==> config.mk <==
export PLATFORM = asap7
export DESIGN_NAME = noise_gen
export DESIGN_NICKNAME = d
export VERILOG_FILES = /design/src/rtl/noise_gen.sv
export SDC_FILE = /design/constraint.sdc
export NUM_CORES = 1
export LEC_CHECK = 0
export ABC_AREA = 1
export BUFFER_PORTS_ARGS = -buffer_cell BUFx3_ASAP7_75t_R
export CAP_MARGIN = 30
export CORE_AREA = 1 1 10.4 10.6
export CORNER = BC
export CTS_CLUSTER_DIAMETER = 30
export DETAILED_ROUTE_END_ITERATION = 10
export DIE_AREA = 0 0 11.4 11.6
export GPL_ROUTABILITY_DRIVEN = 0
export PLACE_DENSITY = 0.77
export SLEW_MARGIN = 20
export SYNTH_ARGS = -nofsm -noshare
export SYNTH_HDL_FRONTEND = slang
export SYNTH_SLANG_ARGS = --single-unit
export TNS_END_PERCENT = 50
==> constraint.sdc <==
# times in ps, capacitances in fF
create_clock -name clk -period 220 [get_ports clk]
set_clock_uncertainty 5 [all_clocks]
set_input_delay 22 -clock clk [delete_from_list [all_inputs] [get_ports clk]]
set_output_delay 22 -clock clk [all_outputs]
set_load 0.5 [all_outputs]
==> src/rtl/noise_gen.sv <==
// APU noise channel: LFSR voice with period table, envelope, length counter.
// Optional short-feedback mode is built only when NOISE_SHORT_MODE_EN is defined.
module noise_gen #(
  parameter int LFSR_W    = 15,
  parameter int LONG_TAP  = 1,
  parameter int SHORT_TAP = 6,
  parameter int OUT_W     = 16
) (
  input  logic             clk,
  input  logic             rst_n,
  input  logic             enable_240hz,
  input  logic             enable_120hz,
  input  logic [7:0]       reg_0,
  input  logic [7:0]       reg_2,
  input  logic [7:0]       reg_3,
  input  logic             reg_change,
  output logic [OUT_W-1:0] noise_out
);

  localparam int SHIFT = OUT_W - 5;

  logic              chg_q;
  logic              write_evt;
  logic [LFSR_W-1:0] lfsr;
  logic [10:0]       timer;
  logic [7:0]        length;
  logic [3:0]        decay;
  logic [3:0]        divider;
  logic              start;
  logic [10:0]       period;
  logic [7:0]        len_load;
  logic              fb;
  logic [3:0]        vol;
  logic [4:0]        sample;
  logic [OUT_W-1:0]  sample_ext;
  logic              unused_bits;

  assign write_evt = (reg_change != chg_q);

  always_comb begin
    period = 11'd2;
    case (reg_2[3:0])
      4'd0:  period = 11'd2;
      4'd1:  period = 11'd4;
      4'd2:  period = 11'd8;
      4'd3:  period = 11'd16;
      4'd4:  period = 11'd32;
      4'd5:  period = 11'd48;
      4'd6:  period = 11'd64;
      4'd7:  period = 11'd80;
      4'd8:  period = 11'd101;
      4'd9:  period = 11'd127;
      4'd10: period = 11'd190;
      4'd11: period = 11'd254;
      4'd12: period = 11'd381;
      4'd13: period = 11'd508;
      4'd14: period = 11'd1017;
      4'd15: period = 11'd2034;
      default: period = 11'd2;
    endcase
  end

  always_comb begin
    len_load = 8'd10;
    case (reg_3[7:3])
      5'd0:  len_load = 8'd10;   5'd1:  len_load = 8'd254;
      5'd2:  len_load = 8'd20;   5'd3:  len_load = 8'd2;
      5'd4:  len_load = 8'd40;   5'd5:  len_load = 8'd4;
      5'd6:  len_load = 8'd80;   5'd7:  len_load = 8'd6;
      5'd8:  len_load = 8'd160;  5'd9:  len_load = 8'd8;
      5'd10: len_load = 8'd60;   5'd11: len_load = 8'd10;
      5'd12: len_load = 8'd14;   5'd13: len_load = 8'd12;
      5'd14: len_load = 8'd26;   5'd15: len_load = 8'd14;
      5'd16: len_load = 8'd12;   5'd17: len_load = 8'd16;
      5'd18: len_load = 8'd24;   5'd19: len_load = 8'd18;
      5'd20: len_load = 8'd48;   5'd21: len_load = 8'd20;
      5'd22: len_load = 8'd96;   5'd23: len_load = 8'd22;
      5'd24: len_load = 8'd192;  5'd25: len_load = 8'd24;
      5'd26: len_load = 8'd72;   5'd27: len_load = 8'd26;
      5'd28: len_load = 8'd16;   5'd29: len_load = 8'd28;
      5'd30: len_load = 8'd32;   5'd31: len_load = 8'd30;
      default: len_load = 8'd10;
    endcase
  end

`ifdef NOISE_SHORT_MODE_EN
  assign fb = lfsr[0] ^ (reg_2[7] ? lfsr[SHORT_TAP] : lfsr[LONG_TAP]);
  assign unused_bits = ^{reg_0[7:6], reg_2[6:4], reg_3[2:0]};
`else
  assign fb = lfsr[0] ^ lfsr[LONG_TAP];
  assign unused_bits = ^{reg_0[7:6], reg_2[7:4], reg_3[2:0], lfsr[SHORT_TAP]};
`endif

  // Five-bit signed sample (+/-vol), sign-extended then scaled to OUT_W.
  assign vol        = reg_0[4] ? reg_0[3:0] : decay;
  assign sample     = lfsr[0] ? 5'(-{1'b0, vol}) : {1'b0, vol};
  assign sample_ext = OUT_W'($signed(sample));

  always_ff @(posedge clk) begin
    if (!rst_n) begin
      chg_q     <= reg_change;
      lfsr      <= LFSR_W'(1);
      timer     <= '0;
      length    <= '0;
      decay     <= '0;
      divider   <= '0;
      start     <= 1'b0;
      noise_out <= '0;
    end else begin
      chg_q <= reg_change;

      if (timer == '0) begin
        timer <= period - 11'd1;
        lfsr  <= (lfsr == '0) ? LFSR_W'(1) : {fb, lfsr[LFSR_W-1:1]};
      end else begin
        timer <= timer - 11'd1;
      end

      if (write_evt)
        length <= len_load;
      else if (enable_120hz && length != '0 && !reg_0[5])
        length <= length - 8'd1;

      if (enable_240hz) begin
        if (start) begin
          start   <= 1'b0;
          decay   <= 4'd15;
          divider <= reg_0[3:0];
        end else if (divider == '0) begin
          divider <= reg_0[3:0];
          if (decay != '0)  decay <= decay - 4'd1;
          else if (reg_0[5]) decay <= 4'd15;
        end else begin
          divider <= divider - 4'd1;
        end
      end
      // Placed after the tick handling so a coincident write re-arms the flag.
      if (write_evt) start <= 1'b1;

      noise_out <= (length == '0) ? '0 : (sample_ext << SHIFT);
    end
  end

endmodule

== Word level (Yosys, flattened, before mapping) ==
Memory sizes are Yosys's and may differ from the RTL's.
Cells that the tools add are included.

* Register bits after elaboration: 60
* Latch bits: 0
* RAM bits: 0
* Memory bits (read-only): 400
* Output and inout port bits: 16
* Logic and storage cells: 52
* Memories kept: 2

{| class="wikitable"
|+ Memory list
! memory !! depth !! bits a word !! read ports !! clocked after memory_dff !! write ports !! line !! RTL
|-
| (no name shown) || 32 || 7 || 1 || 0 || 0 || 65 || <nowiki>case (reg_3[7:3])</nowiki>
|-
| (no name shown) || 16 || 11 || 1 || 0 || 0 || 42 || <nowiki>case (reg_2[3:0])</nowiki>
|}

* Add/sub/neg operators: 6
* $mul: 0
* Divide/modulo/power cells: 0
* $lt $le $gt $ge: 0
* Eq/ne operators: 1
* Shift operators: 0
* Multiplexer cells: 14
* Bitwise operators: 3
* Reductions and logical operators: 16

{| class="wikitable"
|+ Operators by type and width
! cell !! number
|-
| $mux 4 || 7
|-
| $sub 11x1->11 const B || 2
|-
| $mux 8 || 2
|-
| $logic_not 15->1 || 1
|-
| $mux 15 || 1
|-
| $logic_not 11->1 || 1
|-
| $mux 11 || 1
|-
| $logic_not 8->1 || 1
|-
| $reduce_bool 8->1 || 1
|-
| $sub 4x1->4 const B || 2
|-
| $sub 8x1->8 const B || 1
|-
| $reduce_bool 2->1 || 3
|-
| $mux 5 || 1
|-
| $neg 4->5 || 1
|-
| $logic_not 4->1 || 1
|-
| $reduce_bool 4->1 || 1
|-
| $reduce_and 3->1 || 1
|-
| $reduce_bool 3->1 || 1
|-
| $reduce_or 3->1 || 1
|-
| $logic_and 1x1->1 || 2
|-
| $mux 1 || 2
|-
| $not 1->1 || 2
|-
| $reduce_or 2->1 || 1
|-
| $logic_not 1->1 || 1
|-
| other kinds (2) || 2
|}

== Logic depth before layout (Yosys ltp) ==
Gate-level depths: netlist of the first run.

* Word-level depth: 5
* Mapped depth: 12

== Least setup slack after synthesis of the first run ==
Ideal clock, no wire load.

* Path type: register to register
* Start: register length[0]
* End: register length[7]
* Library setup time: 13.9 ps
* Arrival: 206.1 ps
* Required time: 201.1 ps
* Path slack: -5.0 ps
* Cell stages (with the launch flop): 10
* Path buffers: 0
* Clock period less this slack: 225.0 ps
* Cells stage by stage: DFFHQNx1 -> AND3x4 -> AND3x4 -> NAND2x2 -> NOR2x2 -> INVx2 -> OAI21x1 -> NAND2x2 -> OR2x2 -> AOI21x1

* Cells in the longest elaborated chain, start to end: 4
* Elaborated cells between the ends (all ways): 7
* Those cells by class: add/sub: 1; mux: 2; reduce/logical: 4

{| class="wikitable"
|+ Ends and longest elaborated chain
! item !! line !! RTL
|-
| from (decl) || 26 || <nowiki>logic [7:0] length;</nowiki>
|-
| from (signal assigned) || 120 || <nowiki>length <= len_load;</nowiki>
|-
| from (signal assigned) || 122 || <nowiki>length <= length - 8'd1;</nowiki>
|-
| branches (longest 4 deep; another with $sub 8x1->8) || -- ||
|}

Several ways; the timed one is not identified. The select of a mux whose other input is x is not followed.
A chain may end at the register's enable or synchronous reset.

== Final worst setup path of the first run ==
* Start: register timer[6]
* End: register timer[9]

* Cells in the longest elaborated chain, start to end: 2
* Elaborated cells between the ends (all ways): 3
* Those cells by class: add/sub: 1; mux: 1; reduce/logical: 1

{| class="wikitable"
|+ Ends and longest elaborated chain
! item !! line !! RTL
|-
| from (decl) || 25 || <nowiki>logic [10:0] timer;</nowiki>
|-
| from (signal assigned) || 113 || <nowiki>timer <= period - 11'd1;</nowiki>
|-
| from (signal assigned) || 116 || <nowiki>timer <= timer - 11'd1;</nowiki>
|-
| $sub 11x1->11 / $logic_not 11->1 (equally long branches) || 116, 112 ||
|-
| $mux 11 (*) || 112 || <nowiki>if (timer == '0) begin</nowiki>
|}

Mark *: on every way between the ends. The rest lies on a longest branch, timed or not.

==> impl_metrics.toml, run 1 <==
[worst_setup_path]
critical_path_peak_fanout = 6
launching_element_of_the_worst_setup_path = "timer[6]"
critical_path_required_ps = 247
reg2reg_setup_slack_ps = 7
crit_path_cell_trace = "NAND2x1 > NOR2x1 > NAND2x1 > NOR2x2 > AOI21x1 > NAND2x1 > NOR2x2 > NAND2x2 > BUFx3 > OAI21x1 > AOI21x1"
cp-endpoint = "timer[9]"
critical_path.most_common_cell = "NAND2x1"
critical_path.endpoint_type = "register"
worstSetupPathType = "reg2reg"
worst_r2r_startpoint = "timer[6]"
slowest_stage_delay_on_critical_path_ps = 46
arrival_time_of_data_at_the_critical_path_endpoint_ps = 240
rr_worst_depth = 11
reg2reg_to = "timer[9]"
cp-start-kind = "register"
critPathSlowestCell = "DFFHQNx1"

[pwr]
comb_power_share_pct = 52.4
power.switching_uw = 669
p_per_area_nw_per_um2 = 32700
max-vdd-ir-drop_mv = 10.5
p_leak_uw = 0.0323
clock_power_share_pct = 14.6
seqPwrFrac_pct = 33.0
internal_power_uw = 1050
p_sw_share_pct = 38.9

[drt]
vias = 3191
wl_m2_um = 291
dr_wl_m3_um = 385
remaining_drc_errors = 0
antenna_left = 0
routed_wire_length_per_instance_um = 1.43
drt-total-wl_um = 734
detail_route.vias_per_cell = 6.21
drt_iter0_markers = 51
routed-wl-m4_um = 36
first_pass_iters = 3

[logic_synthesis]
synth-xor-area-share_pct = 3.16
postSynthAreaPerCell_um2 = 0.116
synth_cells = 393
ys_types = 34
synth_fa_ha_area_share_pct = 0.287
largest_family_of_logic_cells_by_synthesized_area = "compound AO/OA/AOI/OAI gates"
ys_ff_latch = 49
synth_simple_gate_area_share_pct = 23.9
netlist.top_cell.by_area = "DFFHQNx1"
asyncSetResetFlopFracSynth_pct = 0
synth.yosys.seq_area_share_pct = 31.3
synth_compound_gate_area_share_pct = 30.7
synth.top_cells.by_area = "DFFHQNx1, OA21x2, AOI21x1"
synthesis.area_um2 = 45.7
synth_warnings = 1
synth_top_area_share_pct = 31.3
postSynth.topFlopCell = "DFFHQNx1"

[timing]
timing.final.max_slew_violations = 0
worst_pin_slew_ps = 50.0
max_freq_mhz = 4700
grt_setup_unrepaired = "true"
max-slew-margin-rel_pct = 84.4
hold_slack_ps = 5.59
post-route-min-period_ps = 213
layout_worst_path_cycle_share_pct = 96.7
setup-violations-final = 0
hold_viol_final = 0

[outcome]
run_status = "finished, final reports clean"

[floorplanning]
dieHeight_um = 11.6
fp.dieW_um = 11.4
die_area_um2 = 132
io-pin-count = 45
floorplan.core_area_um2 = 88.3
initial_core_util_pct = 51.8
num_rows = 35

[cts]
ctsHtreeMaxLevel = 2
cts_tree = "done"
clock_path_buffers = 2
clkLatencyLatePin_ps = 43
tritoncts.num_buffers = 5
clock_sinks = 49
path_clk_slew_ps = 36
clk_root_buffer_cell = "BUFx2"

[place]
placed_area_um2 = 50.3
place.detailed.hpwl_um = 562
port_buffers = 24

[finish]
final_design_area_no_fill_um2 = 52.6
design.final.nets = 472
layout-area-overhead-vs-synth_pct = 15.0
share_of_cells_above_drive_strength_1_pct = 33.1
n_antenna_cell = 0

[global_routing]
grt_overflow_total = 0
first_global_vias = 3142
grt_first_pass_wirelength_um = 1270
grtUsageTotal_pct = 6.92
pin_count_of_the_biggest_net_entering_global_routing = 25

[hold_path]
hold_path_class = "in2reg"
hold_path_startpoint = "reg_0[4]"

[flow_run]
timing.max_cap.violations = 0
==> logic make-up (layout without fill, tap and decap cells) <==
group                      after synthesis  in the layout
other                                    1             11
adders and majority gates                1              1
and+or+nand+nor                        109            109
buffers and inverters                   94            135
xor gates and xnor gates                 9              9
AOI/OAI and AO/OA                      130            130
DFF                                     49             49
==> cell type report <==
cell class	count	area [um2]
Clock buffer	7	1.04
Clock inverter	1	0.117
Fill cell	509	35.7
Inverter	71	3.15
Multi-Input combinational cell	249	26.7
Sequential cell	49	14.3
Tap cell	70	2.04
Tie cell	11	0.481
Timing Repair Buffer	56	4.75
==> power by group through the flow <==
stage          logic, uW  registers [uW]  clock network, uW
6_report             902             568                250
5_1_grt              944             574                260
4_1_cts              880             568                251
3_5_place_dp         867             582                  0
3_3_place_gp         857             581                  0
2_1_floorplan        749             581                  0
==> worst min-delay path by stage <==
stage | to | slack, ps | depth (start not counted)
2_1_floorplan | chg_q | 8 | 0
3_3_place_gp | chg_q | 19 | 1
3_5_place_dp | chg_q | 19 | 1
4_1_cts | divider[1] | 0.07 | 4
5_1_grt | chg_q | 5 | 4
6_report | noise_out[15] | 6 | 3
==> worst max-delay path, delay by kind of cell (launching register included) <==
family / cells / cell delay (ps)
and+or+nand+nor: 7 / 101
DFF: 1 / 46
AOI/OAI and AO/OA: 3 / 29
buffers and inverters: 1 / 17
==> cells in the final DEF (no fill, tap or decap) <==
| master | instances |
|---|---|
| BUFx12 | 1 |
| INVx1 | 68 |
| AO221x1 | 2 |
| OR4x1 | 2 |
| OR3x1 | 2 |
| AND3x4 | 2 |
| NOR2x1 | 30 |
| AOI22x1 | 2 |
| OR2x2 | 2 |
| TIELOx1 | 11 |
| XNOR2x2 | 1 |
| DFFHQNx1 | 48 |
| OR5x1 | 2 |
| XOR2x2 | 8 |
| OAI21x1 | 16 |
| BUFx24 | 1 |
| BUFx2 | 15 |
| NAND2x1 | 29 |
| AOI221x1 | 1 |
| OR2x4 | 1 |
| INVx2 | 3 |
| NAND2x2 | 4 |
| NAND3x1 | 10 |
| AOI211x1 | 2 |
| AO21x2 | 1 |
| NOR2x2 | 4 |
| AND2x2 | 12 |
| AO21x1 | 31 |
| AND3x1 | 9 |
| OAI22x1 | 1 |
| OA21x2 | 41 |
| AO32x1 | 3 |
| AO22x1 | 2 |
| BUFx3 | 46 |
| MAJx2 | 1 |
| OA211x2 | 2 |
| DFFHQNx2 | 1 |
| AOI21x1 | 26 |
| INVx6 | 1 |
==> Yosys cell counts, drive strengths merged, types with 3 or more instances <==
master / instances
XOR2: 8
NAND2: 33
BUF: 23
AOI21: 26
INV: 71
AO21: 32
OAI21: 16
DFFHQN: 49
AND2: 12
AO32: 3
OR2: 3
AND3: 11
OA21: 41
NAND3: 10
NOR2: 34
==> flip-flops by register name, summed over array words and instances, names as in the netlist <==
register and cells:
start 1, decay 4, chg_q 1, noise_out 5, timer 11, divider 4
length 8, lfsr 15
==> metal layers <==
layer / vias to the layer above / part of all wire (%) / GRT usage (%)
M1: 1357 / - / -
M2: 1710 / 40 / 15.1
M3: 95 / 52 / 14.9
M4: 29 / 4.9 / 1.39
M5: 0 / 2.9 / 1.96
M6: 0 / 0 / 0
M7: - / 0 / 0
==> through the flow <==
step | utilization (%) | total power [uW] | std cells | worst slack [ps] | setup TNS, ps
2_1_floorplan | - | 1330 | 403 | 2.20 | 0
3_3_place_gp | 57.0 | 1440 | 494 | 5.21 | 0
3_5_place_dp | 57.0 | 1450 | 494 | 2.03 | 0
4_1_cts | 59.0 | 1700 | 510 | 4.07 | 0
5_1_grt | 59.5 | 1780 | 514 | -1.54 | -2.58
6_report | 59.5 | 1720 | 514 | 7.18 | 0
==> timing repair <==
item / in CTS / in global routing
setup buffers: 0 / 2
gates resized for setup: 1 / 3
pin swaps: 0 / 5
endpoints found under the hold margin: 6 / 2
endpoints found under the setup margin: 1 / 4
hold buffers: 8 / 2
No activity file was read; power rests on OpenSTA's default activity.
==> run 2: changes to the inputs <==
- RECOVER_POWER: unset -> 50
==> impl_metrics.toml, run 2 (synthesis gave the netlist of run 1 again) <==
[outcome]
run_status = "finished, final reports clean"

[global_routing]
grt_overflow_total = 0
first_global_vias = 3142
grtUsageTotal_pct = 6.92
grt_first_pass_wirelength_um = 1270
pin_count_of_the_biggest_net_entering_global_routing = 25

[timing]
grt_setup_unrepaired = "true"
hold_viol_final = 0
hold_slack_ps = 5.59
layout_worst_path_cycle_share_pct = 96.7
setup-violations-final = 0
max_freq_mhz = 4700
timing.final.max_slew_violations = 0
max-slew-margin-rel_pct = 84.4
post-route-min-period_ps = 213
worst_pin_slew_ps = 50.0

[worst_setup_path]
cp_top_family = "simple AND/OR/NAND/NOR gates"
arrival_time_of_data_at_the_critical_path_endpoint_ps = 240
slowest_stage_delay_on_critical_path_ps = 46
crit_path_cell_trace = "NAND2x1 > NOR2x1 > NAND2x1 > NOR2x2 > AOI21x1 > NAND2x1 > NOR2x2 > NAND2x2 > BUFx3 > OAI21x1 > AOI21x1"
cp-start-kind = "register"
critical_path.most_common_cell = "NAND2x1"
critical_path_required_ps = 247
critical_path_peak_fanout = 6
worstSetupPathType = "reg2reg"
critical_path.endpoint_type = "register"
critPathSlowestCell = "DFFHQNx1"
critical_path_buf_inv_count = 1

[cts]
ctsHtreeMaxLevel = 2
clk_root_buffer_cell = "BUFx2"
clock_sinks = 49
tritoncts.num_buffers = 5
clock_path_buffers = 2
cts_tree = "done"
path_clk_slew_ps = 36
clkLatencyLatePin_ps = 43

[floorplanning]
initial_core_util_pct = 51.8
dieHeight_um = 11.6
floorplan.core_area_um2 = 88.3
fp.dieW_um = 11.4
io-pin-count = 45
die_area_um2 = 132
num_rows = 35

[drt]
drt_iter0_markers = 51
antenna_left = 0
drt-total-wl_um = 734
routed_wire_length_per_instance_um = 1.43
detail_route.vias_per_cell = 6.21
remaining_drc_errors = 0
vias = 3190
first_pass_iters = 3

[finish]
layout-area-overhead-vs-synth_pct = 14.8
mostFrequentLayoutCell = "INVx1"
top_registers = "lfsr (15), timer (11), length (8)"
max_flop_register = "lfsr"
mostFrequentLayoutCells = "INVx1, DFFHQNx1, OA21x2"
number_of_flip_flops_in_the_largest_register = 15
design.final.nets = 472
fillerInstances = 515
utilization_pct = 59.4
non_filler_instances = 514
share_of_cells_above_drive_strength_1_pct = 33.1
n_antenna_cell = 0

[place]
port_buffers = 24
place.detailed.hpwl_um = 562
cell_total_after_placement = 494

[flow_run]
timing.max_cap.violations = 0

[hold_path]
hold_path_class = "in2reg"

[pwr]
p_total_uw = 1720
max-vdd-ir-drop_mv = 10.5
p_leak_uw = 0.0321
p_per_area_nw_per_um2 = 32700
## run 2: cell count changes in the layout (fill, tap and decap cells not counted)
cell   before  now
BUFx3      46   38
BUFx2      15   23
## run 2: worst register-to-register path, delay by kind of cell, from the launching register on
kind            cells  stage delay (ps)
flops               1               46
simple gates        7              103
compound gates      3               30
buf+inv             1               18
## run 2: metrics by stage
step           setup TNS (ps)  setup WS, ps  instance area, um2
2_1_floorplan               0          2.20                46.1
3_3_place_gp                0          5.21                50.3
3_5_place_dp                0          2.03                50.3
4_1_cts                     0          4.07                52.1
5_1_grt                 -2.57         -1.54                52.4
6_report                    0          7.18                52.4
## run 2: report_power, final
group,leakage (uW),switching [uW],internal [uW],total [uW]
registers,0.00794,58.9,509,568
logic,0.0231,487,410,897
clock network,0.00100,122,128,250
total,0.0321,668,1050,1720
## run 2: final cells by class
| type | instances | area [um2] | area share, % |
|---|---|---|---|
| Inverter | 71 | 3.15 | 6.00 |
| Multi-Input combinational cell | 249 | 26.7 | 50.9 |
| Clock inverter | 1 | 0.117 | 0.222 |
| Sequential cell | 49 | 14.3 | 27.3 |
| Timing Repair Buffer | 56 | 4.64 | 8.84 |
| Tap cell | 70 | 2.04 | 3.89 |
| Tie cell | 11 | 0.481 | 0.917 |
| Clock buffer | 7 | 1.04 | 1.97 |
## run 2: repair_timing
item                                    4_1_cts  5_1_grt
pin swaps                                     0        5
gates resized for setup                       1        3
hold buffers                                  8        2
endpoints found under the hold margin         6        2
endpoints found under the setup margin        1        4
setup buffers                                 0        2
## run 2: layer usage
layer | up-vias | GRT usage, % | wire length (um)
M7 | - | 0 | 0
M6 | 0 | 0 | 0
M5 | 0 | 1.96 | 21
M4 | 29 | 1.39 | 36
M3 | 95 | 14.9 | 385
M2 | 1709 | 15.1 | 291
M1 | 1357 | - | -
## run 2: worst paths after layout
path	from	to	slack [ps]	cells past startpoint
worst max-delay path	timer[6]	timer[9]	7	11
worst min-delay path	reg_0[4]	noise_out[15]	6	3
worst max register to register	timer[6]	timer[9]	7	11
worst min register to register	lfsr[2]	lfsr[1]	31	1
==> run 3: changes to the inputs <==
- PLACE_DENSITY: 0.77 -> 0.8
- SETUP_SLACK_MARGIN: unset -> 50.0
==> impl_metrics.toml, run 3 (synthesis gave the netlist of run 1 again) <==
[drt]
vias = 3293
antenna_left = 0
drt_iter0_markers = 92
detail_route.vias_per_cell = 6.21
drt-total-wl_um = 752
routed_wire_length_per_instance_um = 1.42
remaining_drc_errors = 0
first_pass_iters = 3

[worst_setup_path]
worstSetupPathType = "reg2reg"
critical_path.endpoint_type = "register"
cp-endpoint = "timer[6]"
rr_worst_depth = 11
arrival_time_of_data_at_the_critical_path_endpoint_ps = 237
critical_path_peak_fanout = 6
reg2reg_setup_slack_ps = 11
cp-start-kind = "register"
critical_path_required_ps = 248
reg2reg_to = "timer[6]"
launching_element_of_the_worst_setup_path = "timer[1]"
worst_r2r_startpoint = "timer[1]"

[global_routing]
grtUsageTotal_pct = 7.12
grt_overflow_total = 0
grt_first_pass_wirelength_um = 1310
first_global_vias = 3202
pin_count_of_the_biggest_net_entering_global_routing = 25

[finish]
mostFrequentLayoutCells = "INVx1, DFFHQNx1, BUFx3"
design.final.nets = 488
layout-area-overhead-vs-synth_pct = 19.1
max_flop_register = "lfsr"
share_of_cells_above_drive_strength_1_pct = 36.5
mostFrequentLayoutCell = "INVx1"
top_registers = "lfsr (15), timer (11), length (8)"
number_of_flip_flops_in_the_largest_register = 15
n_antenna_cell = 0

[floorplanning]
fp.dieW_um = 11.4
floorplan.core_area_um2 = 88.3
initial_core_util_pct = 51.8
io-pin-count = 45
dieHeight_um = 11.6
num_rows = 35
die_area_um2 = 132

[hold_path]
hold_path_startpoint = "reg_0[4]"
hold_path_class = "in2reg"

[place]
place.detailed.hpwl_um = 551
port_buffers = 24

[timing]
worst_pin_slew_ps = 64.9
post-route-min-period_ps = 209
max-slew-margin-rel_pct = 79.7
timing.final.max_slew_violations = 0
hold_slack_ps = 4.92
hold_viol_final = 0
setup_total_negative_slack_ps = 0
grt_setup_unrepaired = "true"
max_freq_mhz = 4790
layout_worst_path_cycle_share_pct = 95.0
setup-violations-final = 0

[cts]
clkLatencyLatePin_ps = 44
ctsHtreeMaxLevel = 2
clock_path_buffers = 2
tritoncts.num_buffers = 5
clock_sinks = 49
clk_root_buffer_cell = "BUFx2"
cts_tree = "done"
path_clk_slew_ps = 38

[pwr]
p_leak_uw = 0.0343
max-vdd-ir-drop_mv = 8.97
p_per_area_nw_per_um2 = 33500

[flow_run]
timing.max_cap.violations = 0

[outcome]
run_status = "finished, final reports clean"
[run 3: per-stage QoR]
stage / power (uW) / worst slack [ps] / area [um2] / instances / util (%)
floorplan: 1340 / 2.82 / 46.2 / 403 / -
global placement: 1430 / 2.77 / 50.0 / 490 / 56.7
detailed placement: 1440 / 1.65 / 50.0 / 490 / 56.7
CTS: 1790 / 13.5 / 54.0 / 526 / 61.2
global route: 1890 / 0.690 / 54.4 / 530 / 61.6
finish: 1820 / 11.0 / 54.4 / 530 / 61.6
[run 3: cell type report]
type                            count  area (um2)
Clock buffer                        6       0.802
Clock inverter                      2       0.233
Fill cell                         453        33.9
Inverter                           71        3.18
Multi-Input combinational cell    249        27.0
Sequential cell                    49        14.3
Tap cell                           70        2.04
Tie cell                           11       0.481
Timing Repair Buffer               72        6.37
[run 3: how the worst min path moves through the flow]
stage	end	cells after the start
after detailed placement	chg_q	1
after floorplan	chg_q	0
after global placement	chg_q	1
after CTS	divider[3]	3
after global routing	noise_out[15]	3
final	noise_out[15]	3
[run 3: repair_timing]
action                     in CTS  in global routing
setup buffers                  18                  3
hold endpoints to repair        8                  1
hold buffers                    9                  1
setup endpoints to repair      40                 44
cloned                          1                  0
pin swaps                      17                  5
resized for setup              10                  8
[run 3: power by group]
group          internal (uW)  total [uW]  switching (uW)
clock network            102         230             128
logic                    493        1030             535
registers                509         567            57.4
total                   1100        1820             720
[run 3: layer usage]
metal | GRT usage [%] | vias up | wire (um)
M7 | 0 | - | 0
M6 | 0 | 0 | 0
M5 | 1.90 | 0 | 25
M4 | 1.57 | 27 | 37
M3 | 15.6 | 128 | 391
M2 | 15.3 | 1750 | 299
M1 | - | 1388 | -
[run 3: worst max-delay path, stage by stage (launching register included)]
cell      delay [ps]
DFFHQNx1          47
NAND2x1           10
NOR2x1            14
INVx2              9
NOR2x2            16
AOI21x1           12
NAND2x1           16
NOR2x2            15
NAND2x2           19
BUFx3             17
OAI21x1            7
AOI21x1           10
